**config.mk**
```make
export PLATFORM = asap7
export DESIGN_NAME = pipeline_control_flat
export DESIGN_NICKNAME = d
export VERILOG_FILES = /design/src/rtl/pipeline_control_pkg.sv /design/src/rtl/pipeline_control_if.sv /design/src/rtl/pipeline_control_forwarding_unit.sv /design/src/rtl/pipeline_control.sv /design/src/flat_wrapper.sv
export SDC_FILE = /design/constraint.sdc
export NUM_CORES = 1
export LEC_CHECK = 0
export BUFFER_PORTS_ARGS = -buffer_cell BUFx2_ASAP7_75t_R
export CAP_MARGIN = 20
export CORE_MARGIN = 1
export CORE_UTILIZATION = 54
export CORNER = WC
export CTS_CLUSTER_SIZE = 14
export DETAILED_ROUTE_END_ITERATION = 6
export PLACE_DENSITY = 0.82
export SYNTH_ARGS = -nofsm -noshare
export SYNTH_HDL_FRONTEND = slang
export SYNTH_HIERARCHICAL = 1
export SYNTH_MINIMUM_KEEP_SIZE = 0
export SYNTH_SLANG_ARGS = --single-unit
export TNS_END_PERCENT = 50
```
**constraint.sdc**
```tcl
# times in ps, capacitances in fF
create_clock -name clk -period 665 [get_ports clk]
set_input_delay 66.5 -clock clk [delete_from_list [all_inputs] [get_ports clk]]
set_output_delay 66.5 -clock clk [all_outputs]
set_load 1 [all_outputs]
```
**src/rtl/pipeline_control_pkg.sv**
```systemverilog
// rtl/pipeline_control_pkg.sv - shared constants for the pipeline control slice
package pipeline_control_pkg;

   // Default widths of register numbers and the ALU op code
   localparam int PC_REG_ADDR_W = 5;
   localparam int PC_ALU_OP_W   = 3;

   // ALU operand source select
   typedef enum logic [1:0] {
      FWD_REGFILE = 2'b00,
      FWD_WB      = 2'b01,
      FWD_MEM     = 2'b10
   } fwd_sel_e;

   // Control bundle slices: EX {alu_op, alu_src, reg_dst},
   // M {branch, mem_read, mem_write}, WB {reg_write, mem_to_reg}
   localparam int CTRL_EX_W = PC_ALU_OP_W + 2;
   localparam int CTRL_M_W  = 3;
   localparam int CTRL_WB_W = 2;
   localparam int CTRL_W    = CTRL_EX_W + CTRL_M_W + CTRL_WB_W;

   // A NOP travelling down the pipe is simply an all-zero bundle
   localparam logic [CTRL_W-1:0] CTRL_BUBBLE = '0;

endpackage

```
**src/rtl/pipeline_control_if.sv**
```systemverilog
// rtl/pipeline_control_if.sv - decoder/datapath bundle of pipeline_control
interface pipeline_control_if #(
   parameter int REG_ADDR_W = pipeline_control_pkg::PC_REG_ADDR_W,
   parameter int ALU_OP_W   = pipeline_control_pkg::PC_ALU_OP_W
);
   // Decoded instruction in ID
   logic                  id_branch;
   logic                  id_reg_dst;
   logic                  id_alu_src;
   logic                  id_mem_read;
   logic                  id_mem_write;
   logic                  id_reg_write;
   logic                  id_mem_to_reg;
   logic [ALU_OP_W-1:0]   id_alu_op;
   logic [REG_ADDR_W-1:0] id_rs;
   logic [REG_ADDR_W-1:0] id_rt;
   logic [REG_ADDR_W-1:0] id_rd;
   logic                  id_uses_rt;
   logic                  ex_zero;

   // Stage controls back to the datapath
   logic [ALU_OP_W-1:0]   ex_alu_op;
   logic                  ex_alu_src;
   logic                  ex_reg_dst;
   logic [REG_ADDR_W-1:0] ex_rs;
   logic [REG_ADDR_W-1:0] ex_rt;
   logic                  mem_mem_read;
   logic                  mem_mem_write;
   logic                  mem_pc_src;
   logic [REG_ADDR_W-1:0] mem_write_reg;
   logic                  wb_reg_write;
   logic                  wb_mem_to_reg;
   logic [REG_ADDR_W-1:0] wb_write_reg;
   logic [1:0]            fwd_a;
   logic [1:0]            fwd_b;
   logic                  pc_write;
   logic                  if_id_write;
   logic                  if_id_flush;

   modport slave (
      input  id_branch, id_reg_dst, id_alu_src, id_mem_read, id_mem_write,
             id_reg_write, id_mem_to_reg, id_alu_op, id_rs, id_rt, id_rd,
             id_uses_rt, ex_zero,
      output ex_alu_op, ex_alu_src, ex_reg_dst, ex_rs, ex_rt,
             mem_mem_read, mem_mem_write, mem_pc_src, mem_write_reg,
             wb_reg_write, wb_mem_to_reg, wb_write_reg,
             fwd_a, fwd_b, pc_write, if_id_write, if_id_flush
   );

   modport master (
      output id_branch, id_reg_dst, id_alu_src, id_mem_read, id_mem_write,
             id_reg_write, id_mem_to_reg, id_alu_op, id_rs, id_rt, id_rd,
             id_uses_rt, ex_zero,
      input  ex_alu_op, ex_alu_src, ex_reg_dst, ex_rs, ex_rt,
             mem_mem_read, mem_mem_write, mem_pc_src, mem_write_reg,
             wb_reg_write, wb_mem_to_reg, wb_write_reg,
             fwd_a, fwd_b, pc_write, if_id_write, if_id_flush
   );

endinterface

```
**src/rtl/pipeline_control_forwarding_unit.sv**
```systemverilog
// rtl/pipeline_control_forwarding_unit.sv - ALU operand forwarding selects
module forwarding_unit
   import pipeline_control_pkg::*;
#(
   parameter int REG_ADDR_W = PC_REG_ADDR_W
) (
   input  logic                  mem_reg_write,
   input  logic [REG_ADDR_W-1:0] mem_write_reg,
   input  logic                  wb_reg_write,
   input  logic [REG_ADDR_W-1:0] wb_write_reg,
   input  logic [REG_ADDR_W-1:0] ex_rs,
   input  logic [REG_ADDR_W-1:0] ex_rt,
   output fwd_sel_e              fwd_a,
   output fwd_sel_e              fwd_b
);

   logic mem_valid;
   logic wb_valid;

   // $0 is hardwired, so a write to it is never forwarded
   assign mem_valid = mem_reg_write && (mem_write_reg != '0);
   assign wb_valid  = wb_reg_write  && (wb_write_reg  != '0);

   // Pick the youngest producer of each EX source; MEM is younger than WB
   always_comb begin
      fwd_a = FWD_REGFILE;
      fwd_b = FWD_REGFILE;
      if (mem_valid && (mem_write_reg == ex_rs)) begin
         fwd_a = FWD_MEM;
      end else if (wb_valid && (wb_write_reg == ex_rs)) begin
         fwd_a = FWD_WB;
      end
      if (mem_valid && (mem_write_reg == ex_rt)) begin
         fwd_b = FWD_MEM;
      end else if (wb_valid && (wb_write_reg == ex_rt)) begin
         fwd_b = FWD_WB;
      end
   end

endmodule

```
**src/rtl/pipeline_control.sv**
```systemverilog
// rtl/pipeline_control.sv - control stage registers, hazard and branch handling
module pipeline_control
   import pipeline_control_pkg::*;
#(
   parameter int REG_ADDR_W = PC_REG_ADDR_W,
   parameter int ALU_OP_W   = PC_ALU_OP_W
) (
   input  logic              clk,
   input  logic              reset,
   pipeline_control_if.slave bus
);

   localparam int EX_W = ALU_OP_W + CTRL_EX_W - PC_ALU_OP_W;
   localparam int BW   = EX_W + CTRL_M_W + CTRL_WB_W;

   // ID/EX
   logic [BW-1:0]         id_ctrl;
   logic [BW-1:0]         idex_ctrl;
   logic [REG_ADDR_W-1:0] idex_rs;
   logic [REG_ADDR_W-1:0] idex_rt;
   logic [REG_ADDR_W-1:0] idex_rd;
   logic [ALU_OP_W-1:0]   ex_alu_op;
   logic                  ex_alu_src;
   logic                  ex_reg_dst;
   logic                  ex_branch;
   logic                  ex_mem_read;
   logic                  ex_mem_write;
   logic                  ex_reg_write;
   logic                  ex_mem_to_reg;
   logic [REG_ADDR_W-1:0] ex_write_reg;

   // EX/MEM
   logic                  mem_branch;
   logic                  mem_zero;
   logic                  mem_mem_read;
   logic                  mem_mem_write;
   logic                  mem_reg_write;
   logic                  mem_mem_to_reg;
   logic [REG_ADDR_W-1:0] mem_write_reg;

   // MEM/WB
   logic                  wb_reg_write;
   logic                  wb_mem_to_reg;
   logic [REG_ADDR_W-1:0] wb_write_reg;

   logic                  load_use;
   logic                  branch_taken;
   logic                  stall;
   fwd_sel_e              fwd_a;
   fwd_sel_e              fwd_b;

   assign id_ctrl = {bus.id_alu_op, bus.id_alu_src, bus.id_reg_dst,
                     bus.id_branch, bus.id_mem_read, bus.id_mem_write,
                     bus.id_reg_write, bus.id_mem_to_reg};

   assign {ex_alu_op, ex_alu_src, ex_reg_dst, ex_branch, ex_mem_read,
           ex_mem_write, ex_reg_write, ex_mem_to_reg} = idex_ctrl;

   assign ex_write_reg = ex_reg_dst ? idex_rd : idex_rt;

   // A load in EX whose target ($0 excluded) is read by the instruction in ID
   assign load_use = ex_mem_read && (idex_rt != '0) &&
                     ((idex_rt == bus.id_rs) ||
                      (bus.id_uses_rt && (idex_rt == bus.id_rt)));

   assign branch_taken = mem_branch && mem_zero;

   // A taken branch redirects the PC anyway, so it overrides the stall
   assign stall = load_use && !branch_taken;

   // ID/EX stage register: bubble on reset, taken-branch flush or load-use stall
   always_ff @(posedge clk) begin
      if (reset || branch_taken || load_use) begin
         idex_ctrl <= BW'(CTRL_BUBBLE);
         idex_rs   <= '0;
         idex_rt   <= '0;
         idex_rd   <= '0;
      end else begin
         idex_ctrl <= id_ctrl;
         idex_rs   <= bus.id_rs;
         idex_rt   <= bus.id_rt;
         idex_rd   <= bus.id_rd;
      end
   end

   // EX/MEM stage register: bubble on reset or taken-branch flush
   always_ff @(posedge clk) begin
      if (reset || branch_taken) begin
         mem_branch     <= 1'b0;
         mem_zero       <= 1'b0;
         mem_mem_read   <= 1'b0;
         mem_mem_write  <= 1'b0;
         mem_reg_write  <= 1'b0;
         mem_mem_to_reg <= 1'b0;
         mem_write_reg  <= '0;
      end else begin
         mem_branch     <= ex_branch;
         mem_zero       <= bus.ex_zero;
         mem_mem_read   <= ex_mem_read;
         mem_mem_write  <= ex_mem_write;
         mem_reg_write  <= ex_reg_write;
         mem_mem_to_reg <= ex_mem_to_reg;
         mem_write_reg  <= ex_write_reg;
      end
   end

   // MEM/WB stage register: the branch in MEM has already resolved, always advance
   always_ff @(posedge clk) begin
      if (reset) begin
         wb_reg_write  <= 1'b0;
         wb_mem_to_reg <= 1'b0;
         wb_write_reg  <= '0;
      end else begin
         wb_reg_write  <= mem_reg_write;
         wb_mem_to_reg <= mem_mem_to_reg;
         wb_write_reg  <= mem_write_reg;
      end
   end

   forwarding_unit #(
      .REG_ADDR_W (REG_ADDR_W)
   ) u_forwarding_unit (
      .mem_reg_write (mem_reg_write),
      .mem_write_reg (mem_write_reg),
      .wb_reg_write  (wb_reg_write),
      .wb_write_reg  (wb_write_reg),
      .ex_rs         (idex_rs),
      .ex_rt         (idex_rt),
      .fwd_a         (fwd_a),
      .fwd_b         (fwd_b)
   );

   assign bus.ex_alu_op     = ex_alu_op;
   assign bus.ex_alu_src    = ex_alu_src;
   assign bus.ex_reg_dst    = ex_reg_dst;
   assign bus.ex_rs         = idex_rs;
   assign bus.ex_rt         = idex_rt;
   assign bus.mem_mem_read  = mem_mem_read;
   assign bus.mem_mem_write = mem_mem_write;
   assign bus.mem_pc_src    = branch_taken;
   assign bus.mem_write_reg = mem_write_reg;
   assign bus.wb_reg_write  = wb_reg_write;
   assign bus.wb_mem_to_reg = wb_mem_to_reg;
   assign bus.wb_write_reg  = wb_write_reg;
   assign bus.fwd_a         = fwd_a;
   assign bus.fwd_b         = fwd_b;
   assign bus.pc_write      = !stall;
   assign bus.if_id_write   = !stall;
   assign bus.if_id_flush   = branch_taken;

endmodule

```
**src/flat_wrapper.sv**
```systemverilog
// flat-port wrapper written by rule: the top's interface ports become plain ports
module pipeline_control_flat import pipeline_control_pkg::*;
#(
   parameter int REG_ADDR_W = PC_REG_ADDR_W,
   parameter int ALU_OP_W   = PC_ALU_OP_W
)
  (clk, reset, bus_id_branch, bus_id_reg_dst, bus_id_alu_src, bus_id_mem_read, bus_id_mem_write, bus_id_reg_write, bus_id_mem_to_reg, bus_id_alu_op, bus_id_rs, bus_id_rt, bus_id_rd, bus_id_uses_rt, bus_ex_zero, bus_ex_alu_op, bus_ex_alu_src, bus_ex_reg_dst, bus_ex_rs, bus_ex_rt, bus_mem_mem_read, bus_mem_mem_write, bus_mem_pc_src, bus_mem_write_reg, bus_wb_reg_write, bus_wb_mem_to_reg, bus_wb_write_reg, bus_fwd_a, bus_fwd_b, bus_pc_write, bus_if_id_write, bus_if_id_flush);
  pipeline_control_if #(.REG_ADDR_W(REG_ADDR_W), .ALU_OP_W(ALU_OP_W)) bus_i ();
  input  logic clk;
  input  logic reset;
  input wire logic [$bits(bus_i.id_branch)-1:0] bus_id_branch;
  input wire logic [$bits(bus_i.id_reg_dst)-1:0] bus_id_reg_dst;
  input wire logic [$bits(bus_i.id_alu_src)-1:0] bus_id_alu_src;
  input wire logic [$bits(bus_i.id_mem_read)-1:0] bus_id_mem_read;
  input wire logic [$bits(bus_i.id_mem_write)-1:0] bus_id_mem_write;
  input wire logic [$bits(bus_i.id_reg_write)-1:0] bus_id_reg_write;
  input wire logic [$bits(bus_i.id_mem_to_reg)-1:0] bus_id_mem_to_reg;
  input wire logic [$bits(bus_i.id_alu_op)-1:0] bus_id_alu_op;
  input wire logic [$bits(bus_i.id_rs)-1:0] bus_id_rs;
  input wire logic [$bits(bus_i.id_rt)-1:0] bus_id_rt;
  input wire logic [$bits(bus_i.id_rd)-1:0] bus_id_rd;
  input wire logic [$bits(bus_i.id_uses_rt)-1:0] bus_id_uses_rt;
  input wire logic [$bits(bus_i.ex_zero)-1:0] bus_ex_zero;
  output wire logic [$bits(bus_i.ex_alu_op)-1:0] bus_ex_alu_op;
  output wire logic [$bits(bus_i.ex_alu_src)-1:0] bus_ex_alu_src;
  output wire logic [$bits(bus_i.ex_reg_dst)-1:0] bus_ex_reg_dst;
  output wire logic [$bits(bus_i.ex_rs)-1:0] bus_ex_rs;
  output wire logic [$bits(bus_i.ex_rt)-1:0] bus_ex_rt;
  output wire logic [$bits(bus_i.mem_mem_read)-1:0] bus_mem_mem_read;
  output wire logic [$bits(bus_i.mem_mem_write)-1:0] bus_mem_mem_write;
  output wire logic [$bits(bus_i.mem_pc_src)-1:0] bus_mem_pc_src;
  output wire logic [$bits(bus_i.mem_write_reg)-1:0] bus_mem_write_reg;
  output wire logic [$bits(bus_i.wb_reg_write)-1:0] bus_wb_reg_write;
  output wire logic [$bits(bus_i.wb_mem_to_reg)-1:0] bus_wb_mem_to_reg;
  output wire logic [$bits(bus_i.wb_write_reg)-1:0] bus_wb_write_reg;
  output wire logic [$bits(bus_i.fwd_a)-1:0] bus_fwd_a;
  output wire logic [$bits(bus_i.fwd_b)-1:0] bus_fwd_b;
  output wire logic [$bits(bus_i.pc_write)-1:0] bus_pc_write;
  output wire logic [$bits(bus_i.if_id_write)-1:0] bus_if_id_write;
  output wire logic [$bits(bus_i.if_id_flush)-1:0] bus_if_id_flush;
  assign bus_i.id_branch = bus_id_branch;
  assign bus_i.id_reg_dst = bus_id_reg_dst;
  assign bus_i.id_alu_src = bus_id_alu_src;
  assign bus_i.id_mem_read = bus_id_mem_read;
  assign bus_i.id_mem_write = bus_id_mem_write;
  assign bus_i.id_reg_write = bus_id_reg_write;
  assign bus_i.id_mem_to_reg = bus_id_mem_to_reg;
  assign bus_i.id_alu_op = bus_id_alu_op;
  assign bus_i.id_rs = bus_id_rs;
  assign bus_i.id_rt = bus_id_rt;
  assign bus_i.id_rd = bus_id_rd;
  assign bus_i.id_uses_rt = bus_id_uses_rt;
  assign bus_i.ex_zero = bus_ex_zero;
  assign bus_ex_alu_op = bus_i.ex_alu_op;
  assign bus_ex_alu_src = bus_i.ex_alu_src;
  assign bus_ex_reg_dst = bus_i.ex_reg_dst;
  assign bus_ex_rs = bus_i.ex_rs;
  assign bus_ex_rt = bus_i.ex_rt;
  assign bus_mem_mem_read = bus_i.mem_mem_read;
  assign bus_mem_mem_write = bus_i.mem_mem_write;
  assign bus_mem_pc_src = bus_i.mem_pc_src;
  assign bus_mem_write_reg = bus_i.mem_write_reg;
  assign bus_wb_reg_write = bus_i.wb_reg_write;
  assign bus_wb_mem_to_reg = bus_i.wb_mem_to_reg;
  assign bus_wb_write_reg = bus_i.wb_write_reg;
  assign bus_fwd_a = bus_i.fwd_a;
  assign bus_fwd_b = bus_i.fwd_b;
  assign bus_pc_write = bus_i.pc_write;
  assign bus_if_id_write = bus_i.if_id_write;
  assign bus_if_id_flush = bus_i.if_id_flush;
  pipeline_control #(.REG_ADDR_W(REG_ADDR_W), .ALU_OP_W(ALU_OP_W)) u_core (.clk(clk), .reset(reset), .bus(bus_i));
endmodule
```
==> summary by stage, run 1 <==
Worst setup path
The critical setup path kind is register to primary output. The startpoint identified for the worst register-to-register timing path is u_core/bus.ex_rt[0]. In this run the worst path has a maximum fanout of 26. The worst register-to-register path ends at u_core/bus.ex_rs[0]. The launching element type of the critical path is a register. STA classifies the critical path endpoint as a primary output. The critical path data required time is 599 ps. The setup slack on the worst flop-to-flop path is 265 ps. Data arrives at the worst endpoint at 492 ps. Measured in cells, the most critical reg-to-reg path has a length of 3. The critical path starts at u_core/bus.ex_rt[0].

Clock network
The total setup buffers inserted after CTS is 0. For this design, the sink count on the clock tree is 43. The number of hold-repair buffers added at the cts stage is 0. The clock root buffer is BUFx2_ASAP7_75t_R. The clock tree buffer depth is 2. For the worst-skew pair, the clock arrives at the later sink with an insertion delay of 80 ps. CTS built an H-tree with a depth of 2.

The clock-pin transition on the worst setup and hold timing paths is roughly 56 ps. Clock tree synthesis inserted a total of 5 buffers. Gates resized during post-CTS repair numbered 0. TritonCTS built the clock tree.

Power
The highest ir drop seen on vdd is approximately 0.86 mV. The static leakage power is roughly 370 nW. In this run the power density over the cells is 3490 mW/mm2.

Routing
The wire length after detailed routing is 469 um. The first routing iteration left 87 violations. The post-detailed-route DRC marker count is 0.

The average wire per standard cell is 1.56 um. The final route contains ~1700 vias. In the routed layout, each cell is associated on average with a via count of ~5.8. For this run, the detailed router's first-pass iteration total came to 4. The count of nets left with antenna violations once routing finished came out at 0.

Timing
Setup repair after global routing left no endpoint under its margin. The number of failing hold endpoints at the final stage was 0. The portion of the clock cycle consumed by the worst path in the final layout is 0.840. The smallest clock period supported by the final layout is computed as approximately 560 ps. The final number of setup-violating endpoints is 0. The max-slew headroom at the worst pin is 0.251.

The setup slack after layout is 106 ps. For the pin with the worst max-slew slack, the measured transition is 240 ps. The count of pins over their slew limit is 0. For the final routed database, the setup TNS stands at 0 ps. On the final layout, the worst clock skew is 8.12 ps. The fmax is 1.79 GHz.

Die
Measured along the x axis, the die boundary spans 9.63 um. The floorplan step defined a die boundary enclosing 92.8 um2. The initialized floorplan defines 27 standard-cell rows. The starting density of the core is 0.571.

The height of the die is 9.63 um. During I/O placement, the number of pins put on the boundary was 66. In this run the standard cell core region covers 55.1 um2.

Logic synthesis
The number of nets handed over by synthesis was 248. The sequential share of the synthesized area is 0.398. During synthesis, Yosys emitted a total of 34 warnings. The number of distinct library cell variants in the gate-level netlist after synthesis is 23. In this run, synthesis produced a sequential element count of 43. The gate count of the mapped netlist is 219. The synthesized netlist occupies a cell area of approximately 31 um2. Averaged over all synthesized cells, the footprint is 0.144 um2.

Cells and area
The register area is 12.5 um2. The repair_antennas step left the layout with diodes totalling 0. The area growth from synthesis to layout is 6.21%. The number of flip-flops under the largest register name is 10.

The multi-input combinational cells in the finished layout cover a total of 12.5 um2. Of the cells placed in the final design, the portion with a size suffix greater than 1 is 0.541. The register with the most flip-flops is u_core/idex_ctrl. The count of nets after finishing is 274.

The layout has between 200 and 300 filler cells. For this run, the share of the core covered by cells in the final layout is 0.607. The post-route cell area is 33.4 um2.

Placement
The final weighted congestion in routability-driven placement is 0.537. The wire-length estimate of the detail-placed layout is between 300 and 400 um. Once placement finished, the instance area stood at 32.7 um2. OpenSTA, run right after detailed placement, puts the worst setup slack at around 200 ps. The number of port buffers is 65.

Outcome
The run finished with clean final reports.

Global route
The total overflow left after global routing is 0. The M4 global-route usage is 0.0421. For this run, the total global-route usage over all layers was measured as 0.0673.

For this run, global-route usage on M3 was measured as 0.124. The global routing's busiest layer is M2. The pin count of the biggest net entering global routing is 32.

In the global route stage, M2 resource usage came out at 0.141. The wire length of the first global-routing pass is 781 um. The number of global-route vias before repair came to between 1500 and 2000.

Min path
The min-delay analysis places its worst path in the category input pin to register. For hold timing, the worst endpoint is u_core/bus.wb_mem_to_reg. The worst hold path was traced through 2 stages. The critical hold path startpoint is reset.

Flow run
The max capacitance violation total is 0.
==> layout by cell type (no fill, tap or decap), drive strengths merged <==
cell	Yosys	layout
XOR2	11	11
AND4	3	3
NAND2	7	7
NOR2	14	14
OA211	30	30
AND5	1	1
OA21	1	1
NOR3	2	2
OR2	1	1
AO21	1	1
OR3	1	1
INV	30	30
XNOR2	19	19
OR4	1	1
BUF	47	74
DFFHQN	43	43
AND2	1	1
OR5	5	5
AND3	1	1
==> critical path: stages (launching register included) <==
cell and delay (ps):
DFFHQNx1_ASAP7_75t_R 112, XNOR2x2_ASAP7_75t_R 67, OR4x1_ASAP7_75t_R 57, OA21x2_ASAP7_75t_R 78
OR3x1_ASAP7_75t_R 61, BUFx2_ASAP7_75t_R 35
==> worst max path at each step <==
stage                               to  slack (ps)  cells after the start
after floorplan           bus_pc_write         214                      6
after detailed placement  bus_pc_write         205                      5
after CTS                 bus_pc_write         106                      5
final                     bus_pc_write         106                      5
after global routing      bus_pc_write          88                      5
after global placement    bus_pc_write         213                      5
==> kinds of logic after synthesis <==
family          synth area share
flops                      0.398
compound gates             0.117
buf+inv                    0.204
xor+xnor                   0.157
simple gates               0.124
==> cells in the mapped netlist (all sizes together) <==
library cell / number / area (um2)
AND2: 1 / 0.0875
BUF: 47 / 5.10
OA21: 1 / 0.102
NOR2: 14 / 1.22
AO21: 1 / 0.0875
OR4: 1 / 0.102
INV: 30 / 1.31
NAND2: 7 / 0.612
OR3: 1 / 0.0875
OA211: 30 / 3.50
DFFHQN: 43 / 12.5
NOR3: 2 / 0.583
OR5: 5 / 0.598
AND3: 1 / 0.0875
XOR2: 11 / 1.76
AND4: 3 / 0.321
AND5: 1 / 0.117
OR2: 1 / 0.0875
XNOR2: 19 / 3.16
==> per-layer routing <==
layer	wire length (um)	vias to the layer above
M1	-	708
M2	180	893
M3	209	114
M4	58	28
M5	21	0
M6	0	0
M7	0	-
==> metrics by stage <==
| step | hold WS, ps | power (mW) | instances |
|---|---|---|---|
| floorplan | 71.0 | 0.0896 | 219 |
| global placement | 71.8 | 0.0897 | 291 |
| detailed placement | 72.0 | 0.0900 | 291 |
| CTS | 5.43 | 0.117 | 299 |
| global route | 13.9 | 0.120 | 300 |
| finish | 18.4 | 0.117 | 300 |
==> area by class of cell <==
class                   instances  area share
well taps                      54      0.0471
multi-input cells              99       0.375
flip-flops and latches         43       0.375
repair buffers                 66       0.144
clock buffers                   8      0.0201
inverters                      30      0.0392
==> power by group <==
group | internal [mW] | switching [mW]
Combinational | 0.0131 | 0.00962
Clock | 0.0114 | 0.0178
Sequential | 0.0627 | 0.00171
Total | 0.0872 | 0.0292
(Power assumes the default switching activity.)
==> run 2: changes to the inputs <==
CORE_UTILIZATION = 53   (was 54)
PLACE_DENSITY = 0.81   (was 0.82)
clock period = 575 ps   (was 665 ps; I/O delays follow)
==> summary by stage, run 2 (same netlist as run 1, synthesis figures left out) <==
Timing
The worst hold-check slack came to 8.35 ps (-10.0 ps). The final number of setup-violating endpoints is 0 (unchanged). The number of failing hold endpoints at the final stage is 0 (unchanged). In the finished design, the share of the clock period the worst path needs comes to 0.948. The max-slew headroom at the worst pin is 0.280 (+0.0289).

The measured slew at the worst slew-check pin came to 230 ps (-9.23 ps). The sum of negative setup slack came to 0 ps (unchanged). The post-layout minimum cycle time is roughly 540 ps. The worst clock skew came to 6.74 ps (-1.38 ps). The fmax is 1.83 GHz. The count of pins over their slew limit is 0 (unchanged). Setup repair after global routing left no endpoint under its margin.

Worst setup path
The largest incremental delay on the critical path is 111 ps (-2 ps). The critical setup path kind is register to primary output. The setup slack on the worst flop-to-flop path was 176 ps (-89 ps). The startpoint identified for the worst register-to-register timing path is u_core/bus.ex_rt[0]. The number of buffer and inverter stages on the critical path is 1 (unchanged). The launching element type of the critical path is a register.

The cell type of the slowest stage on the worst timing path is DFFHQNx1_ASAP7_75t_R. Walking the worst path, the cells encountered are XNOR2x2 > OR4x1 > OA21x2 > OR3x1 > BUFx2. The biggest fanout along the worst timing path was 26 (unchanged).

The worst register-to-register path ends at u_core/idex_ctrl[6]. The critical path data required time is 518 ps (-81 ps). The path depth of the worst reg2reg path is 4 (+1). The endpoint type of the worst setup path is a primary output.

The endpoint arrival time on the critical path is 487 ps (-5 ps). The critical path's top delay family is simple AND/OR/NAND/NOR gates.

Power
The proportion of power drawn by flip-flops and latches came to 0.511 (-0.042). The power per cell area was 4310 mW/mm2 (+23%). The switching power share of the total was 0.232 (-0.0181). The static leakage power was 383 nW (+2.4%).

The share of total power in combinational logic came to 0.183 (-0.014). The clock share of power is 0.307 (+0.057). The highest ir drop seen on vdd is 1.03 mV (+20%).

The internal power of the cells is 0.112 mW (+28%). The net load switching power is 0.0339 mW (+16%). The final total power is 0.146 mW (+25%).

Min path
The type of the tightest min-delay check is input pin to register. The path with the worst hold slack has its endpoint at u_core/bus.wb_mem_to_reg. The critical hold path startpoint is reset. The hold path depth is 2 (unchanged).

Flow run
The max capacitance violation total came to 0 (unchanged).

Placement
The final weighted congestion in routability-driven placement was 0.546 (+1.6%). The post-detailed-placement half-perimeter wirelength was 390 um (+1.6%). The number of port buffers is 65 (unchanged).

Routing
The number of violations reported at the end of detailed-routing iteration 0 is 42 (-52%). The post-route antenna net violation count is 0 (unchanged). The post-detailed-route DRC marker count is 0 (unchanged).

The via count of the routed design is 1711 (-1.8%). The average vias per placed instance is 5.65 (-2.8%). The wire length after detailed routing is 471 um (+0.43%).

The average wire per standard cell was 1.55 um (-0.57%). The first-pass detailed-route iteration total is 4 (unchanged).

Die
The area enclosed by the die boundary is 94.2 um2 (+1.5%). The I/O pin count is 66 (unchanged). The starting density of the core is 0.543 (-0.0282). The floorplan row count came to 28 (+3.7%). The overall die width is 9.71 um (+0.75%). The height of the die is 9.71 um (+0.75%).

The area inside the core boundary is 58.0 um2 (+5.2%).

Clock network
The clock-pin transition on the worst setup and hold timing paths is 58 ps (+2 ps). The number of H-tree levels is 2 (unchanged). The number of hold-repair buffers added at the cts stage came to 1 (+1). The tree is rooted in a BUFx2_ASAP7_75t_R.

The number of instances resized during post-cts repair is 0 (unchanged). The total setup buffers inserted after CTS was 0 (unchanged). The clock network latency to the later pin of the worst-skew pair came to 78 ps (-2 ps).

The TritonCTS clock tree is done. The clock tree buffer depth is 2 (unchanged). The clock buffer count from CTS was 5 (unchanged). The number of sinks driven by the clock tree is 43 (unchanged).

Cells and area
From synthesis to final layout, the design area changed by 7.60%. The final design utilization came to 0.584 (-0.0224). The number of antenna diodes is 0 (unchanged). The most common cell after layout, fill and taps aside is BUFx2_ASAP7_75t_R. The number of flip-flops under the largest register name came to 10 (unchanged). The total of fill cells in the finished design came to 298 (+5.7%).

The proportion of layout cells with a drive suffix above 1 is 0.543 (+0.00186). The register with the most flip-flops is u_core/idex_ctrl. The count of nets after finishing was 275 (+0.36%). The library cells used most frequently in the layout, excluding fill and tap cells, are BUFx2_ASAP7_75t_R (72), DFFHQNx1_ASAP7_75t_R (43), INVx1_ASAP7_75t_R (30), OA211x2_ASAP7_75t_R (30), NOR2x1_ASAP7_75t_R (14).

Global route
The pin count of the biggest net entering global routing was 32 (unchanged). The number of global-route vias before repair is 1690 (-3.6%). The overall track demand over capacity in global routing is 0.0626 (-0.00466). The wire length of the first global-routing pass is 756 um (-3.2%).

The total congestion overflow after global routing was 0 (unchanged).

Outcome
The run finished with clean final reports.
==> run 2: cell types whose count changed in the layout (fill, tap and decap cells not counted) <==
| cell | delta |
|---|---|
| BUFx4f_ASAP7_75t_R | -2 |
| BUFx10_ASAP7_75t_R | +3 |
==> run 2: cell type report <==
class,instances,area (um2),area share
Tap cell,56,1.63,0.0482
Clock buffer,8,0.977,0.0288
Multi-Input combinational cell,99,12.5,0.370
Sequential cell,43,12.5,0.370
Timing Repair Buffer,67,4.88,0.144
Inverter,30,1.31,0.0387
==> run 2: how the worst max path moves through the flow <==
stage | slack [ps] | endpoint | cells past startpoint | startpoint
2_1_floorplan | 133 | bus_pc_write | 6 | u_core/bus.ex_rt[0]
3_3_place_gp | 132 | bus_if_id_write | 5 | u_core/bus.ex_rt[0]
3_5_place_dp | 129 | bus_pc_write | 5 | u_core/bus.ex_rt[0]
4_1_cts | 30 | bus_pc_write | 5 | u_core/bus.ex_rt[0]
5_1_grt | 9 | bus_pc_write | 5 | u_core/bus.ex_rt[0]
6_report | 30 | bus_pc_write | 5 | u_core/bus.ex_rt[0]
==> run 2: metal layers <==
| layer | routed length (um) | vias up | track usage |
|---|---|---|---|
| M4 | 45 | 28 | 0.0350 |
| M3 | 211 | 110 | 0.118 |
| M5 | 28 | 0 | 0.0281 |
| M7 | 0 | - | 0 |
| M1 | - | 710 | - |
| M2 | 186 | 863 | 0.127 |
| M6 | 0 | 0 | 0 |
==> run 2: through the flow <==
step                      area [um2]  setup slack, ps  cells
after floorplan                 31.5              133    219
after global placement          32.8              132    294
after detailed placement        32.8              129    294
after CTS                       33.9             29.6    303
after global routing            33.9             8.74    303
final                           33.9             30.0    303
==> run 2: power groups by stage <==
stage	Clock [mW]	Sequential (mW)	Combinational [mW]
2_1_floorplan	0	0.0773	0.0263
3_3_place_gp	0	0.0774	0.0264
3_5_place_dp	0	0.0774	0.0267
4_1_cts	0.0452	0.0746	0.0268
5_1_grt	0.0474	0.0749	0.0279
6_report	0.0448	0.0746	0.0267
==> run 3: changes to the inputs <==
PLACE_DENSITY = default   (was 0.81)
PLACE_DENSITY_LB_ADDON = 0.08   (was default)
==> summary by stage, run 3 (same netlist as run 1, synthesis figures left out) <==
Outcome
The flow ran to the end, and the final reports show no timing, DRC or antenna violations.

Routing
The via count of the routed design came to 1721 (+0.58%). The routed length on M2 is 200 um (+7.5%). The routed wire length on M3 is 211 um (unchanged). The number of violations reported at the end of detailed-routing iteration 0 is 25 (-40%). The first-pass detailed-route iteration total is 5 (+1).

The average vias per placed instance is 5.68 (+0.58%). The wire length after detailed routing is 479 um (+1.7%). The post-detailed-route DRC marker count is 0 (unchanged). The detailed-routed wire length on M4 is 42 um (-6.7%).

The post-route antenna net violation count came to 0 (unchanged). The average wire per standard cell is 1.58 um (+1.7%).

Global route
The pin count of the biggest net entering global routing is 32 (unchanged). The overall track demand over capacity in global routing is 0.0635 (+0.000884). The wire length of the first global-routing pass was 774 um (+2.4%). The total congestion overflow after global routing is 0 (unchanged).

The number of global-route vias before repair was 1714 (+1.4%).

Power
The static leakage power is 378 nW (-1.4%). The final total power is 0.138 mW (-5.3%). The power per cell area is 4110 mW/mm2 (-4.7%). The highest ir drop seen on vdd is 0.996 mV (-3.6%).

Timing
Setup repair after global routing left no endpoint under its margin. The setup slack after layout was 28.7 ps (-1.34 ps). The portion of the clock cycle consumed by the worst path in the final layout was 0.950 (+0.00233). The measured slew at the worst slew-check pin was 232 ps (+2.00 ps). The count of pins over their slew limit is 0 (unchanged). The sum of negative setup slack came to 0 ps (unchanged). The final number of setup-violating endpoints came to 0 (unchanged). The number of failing hold endpoints at the final stage is 0 (unchanged). The fmax is 1.83 GHz (-0.25%). The worst hold-check slack is 8.35 ps (+0.00521 ps). The post-layout minimum cycle time is 546 ps (+1.34 ps). The max-slew headroom at the worst pin is 0.274 (-0.00626). The worst clock skew was 9.14 ps (+2.40 ps).

Worst setup path
The path depth of the worst reg2reg path was 4 (unchanged). In this run the worst setup path begins at u_core/bus.ex_rt[0]. The endpoint type of the worst setup path is a primary output. The critical path data required time came to 518 ps (about the same). The biggest fanout along the worst timing path came to 26 (unchanged).

STA classifies the critical path startpoint as a register. The critical setup path kind is register to primary output. The endpoint arrival time on the critical path is 489 ps (about the same). The reg-to-reg critical path startpoint is u_core/bus.ex_rt[0].

Clock network
The clock-pin transition on the worst setup and hold timing paths was 59 ps (about the same). The total setup buffers inserted after CTS is 0 (unchanged). The number of sinks driven by the clock tree is 43 (unchanged). The clock tree buffer depth is 2 (unchanged). The clock network latency to the later pin of the worst-skew pair was 80 ps (+2 ps). In this run the clock root is driven by a BUFx2_ASAP7_75t_R.

The number of H-tree levels was 2 (unchanged). The TritonCTS clock tree is done. The number of instances resized during post-cts repair is 0 (unchanged). The clock buffer count from CTS is 5 (unchanged).

Min path
In this run the most critical hold path is launched from reset. The type of the tightest min-delay check is input pin to register. The hold path depth is 2 (unchanged).

Cells and area
The post-route cell area came to 33.7 um2 (-0.65%). The number of cells in the finished layout apart from fillers is 303 (unchanged). The register area is 12.5 um2 (unchanged). From synthesis to final layout, the design area changed by 6.90%. u_core/idex_ctrl holds more flip-flops than any other register. The total area of multi-input combinational cells is 12.5 um2 (unchanged). The total of fill cells in the finished design is 318 (+6.7%). The final design utilization was 0.580 (-0.00377). The proportion of layout cells with a drive suffix above 1 was 0.543 (unchanged). In the layout the commonest cells are BUFx2_ASAP7_75t_R (72), DFFHQNx1_ASAP7_75t_R (43), INVx1_ASAP7_75t_R (30), OA211x2_ASAP7_75t_R (30), NOR2x1_ASAP7_75t_R (14). The number of flip-flops under the largest register name is 10 (unchanged).

Leaving out fill and tap cells, the most frequent cell in the layout is BUFx2_ASAP7_75t_R. The count of nets after finishing came to 275 (unchanged). The number of antenna diodes is 0 (unchanged).

Die
The overall die width came to 9.71 um (unchanged). The floorplan row count is 28 (unchanged). The height of the die is 9.71 um (unchanged). The I/O pin count was 66 (unchanged). The area enclosed by the die boundary came to 94.2 um2 (unchanged).

The starting density of the core came to 0.543 (unchanged). The area inside the core boundary is 58.0 um2 (unchanged).

Placement
The final weighted congestion in routability-driven placement is 0.567 (+3.9%). The cell area after placement was 32.8 um2 (unchanged). The placement-stage worst setup slack is 128 ps (-0.554 ps).

The number of port buffers is 65 (unchanged). The post-detailed-placement half-perimeter wirelength is 390 um (-0.10%). The total instance count after detailed placement is 294 (unchanged).

Flow run
The max capacitance violation total is 0 (unchanged).
[run 3: critical path, stage by stage (launching register included)]
cell and delay (ps):
DFFHQNx1_ASAP7_75t_R 112, XNOR2x2_ASAP7_75t_R 66, OR4x1_ASAP7_75t_R 56, OA21x2_ASAP7_75t_R 77
OR3x1_ASAP7_75t_R 60, BUFx2_ASAP7_75t_R 34
[run 3: area by class of cell]
type                    instances  area share
flip-flops and latches         43       0.373
clock buffers                   7      0.0204
repair buffers                 67       0.145
multi-input cells              99       0.372
clock inverters                 1     0.00217
inverters                      30      0.0390
well taps                      56      0.0485
[run 3: worst paths after layout]
path,slack (ps),to
worst max-delay path,29,bus_pc_write
worst min register to register,64,u_core/mem_reg_write
worst min-delay path,8,u_core/bus.wb_mem_to_reg
worst max register to register,161,u_core/idex_ctrl[4]
[run 3: what timing repair did]
action                     CTS  global route
setup endpoints to repair    0             0
hold endpoints to repair     1             0
hold buffers                 1             0
[run 3: routing by layer]
layer	vias up	track usage	share of wire
M1	710	-	-
M2	883	0.136	0.42
M3	99	0.118	0.44
M4	29	0.0308	0.088
M5	0	0.0268	0.052
M6	0	0	0
M7	-	0	0
[run 3: where the power goes]
group | total [mW] | switching, mW | internal, mW
Clock | 0.0370 | 0.0213 | 0.0158
Sequential | 0.0746 | 0.00195 | 0.0726
Combinational | 0.0267 | 0.0112 | 0.0152
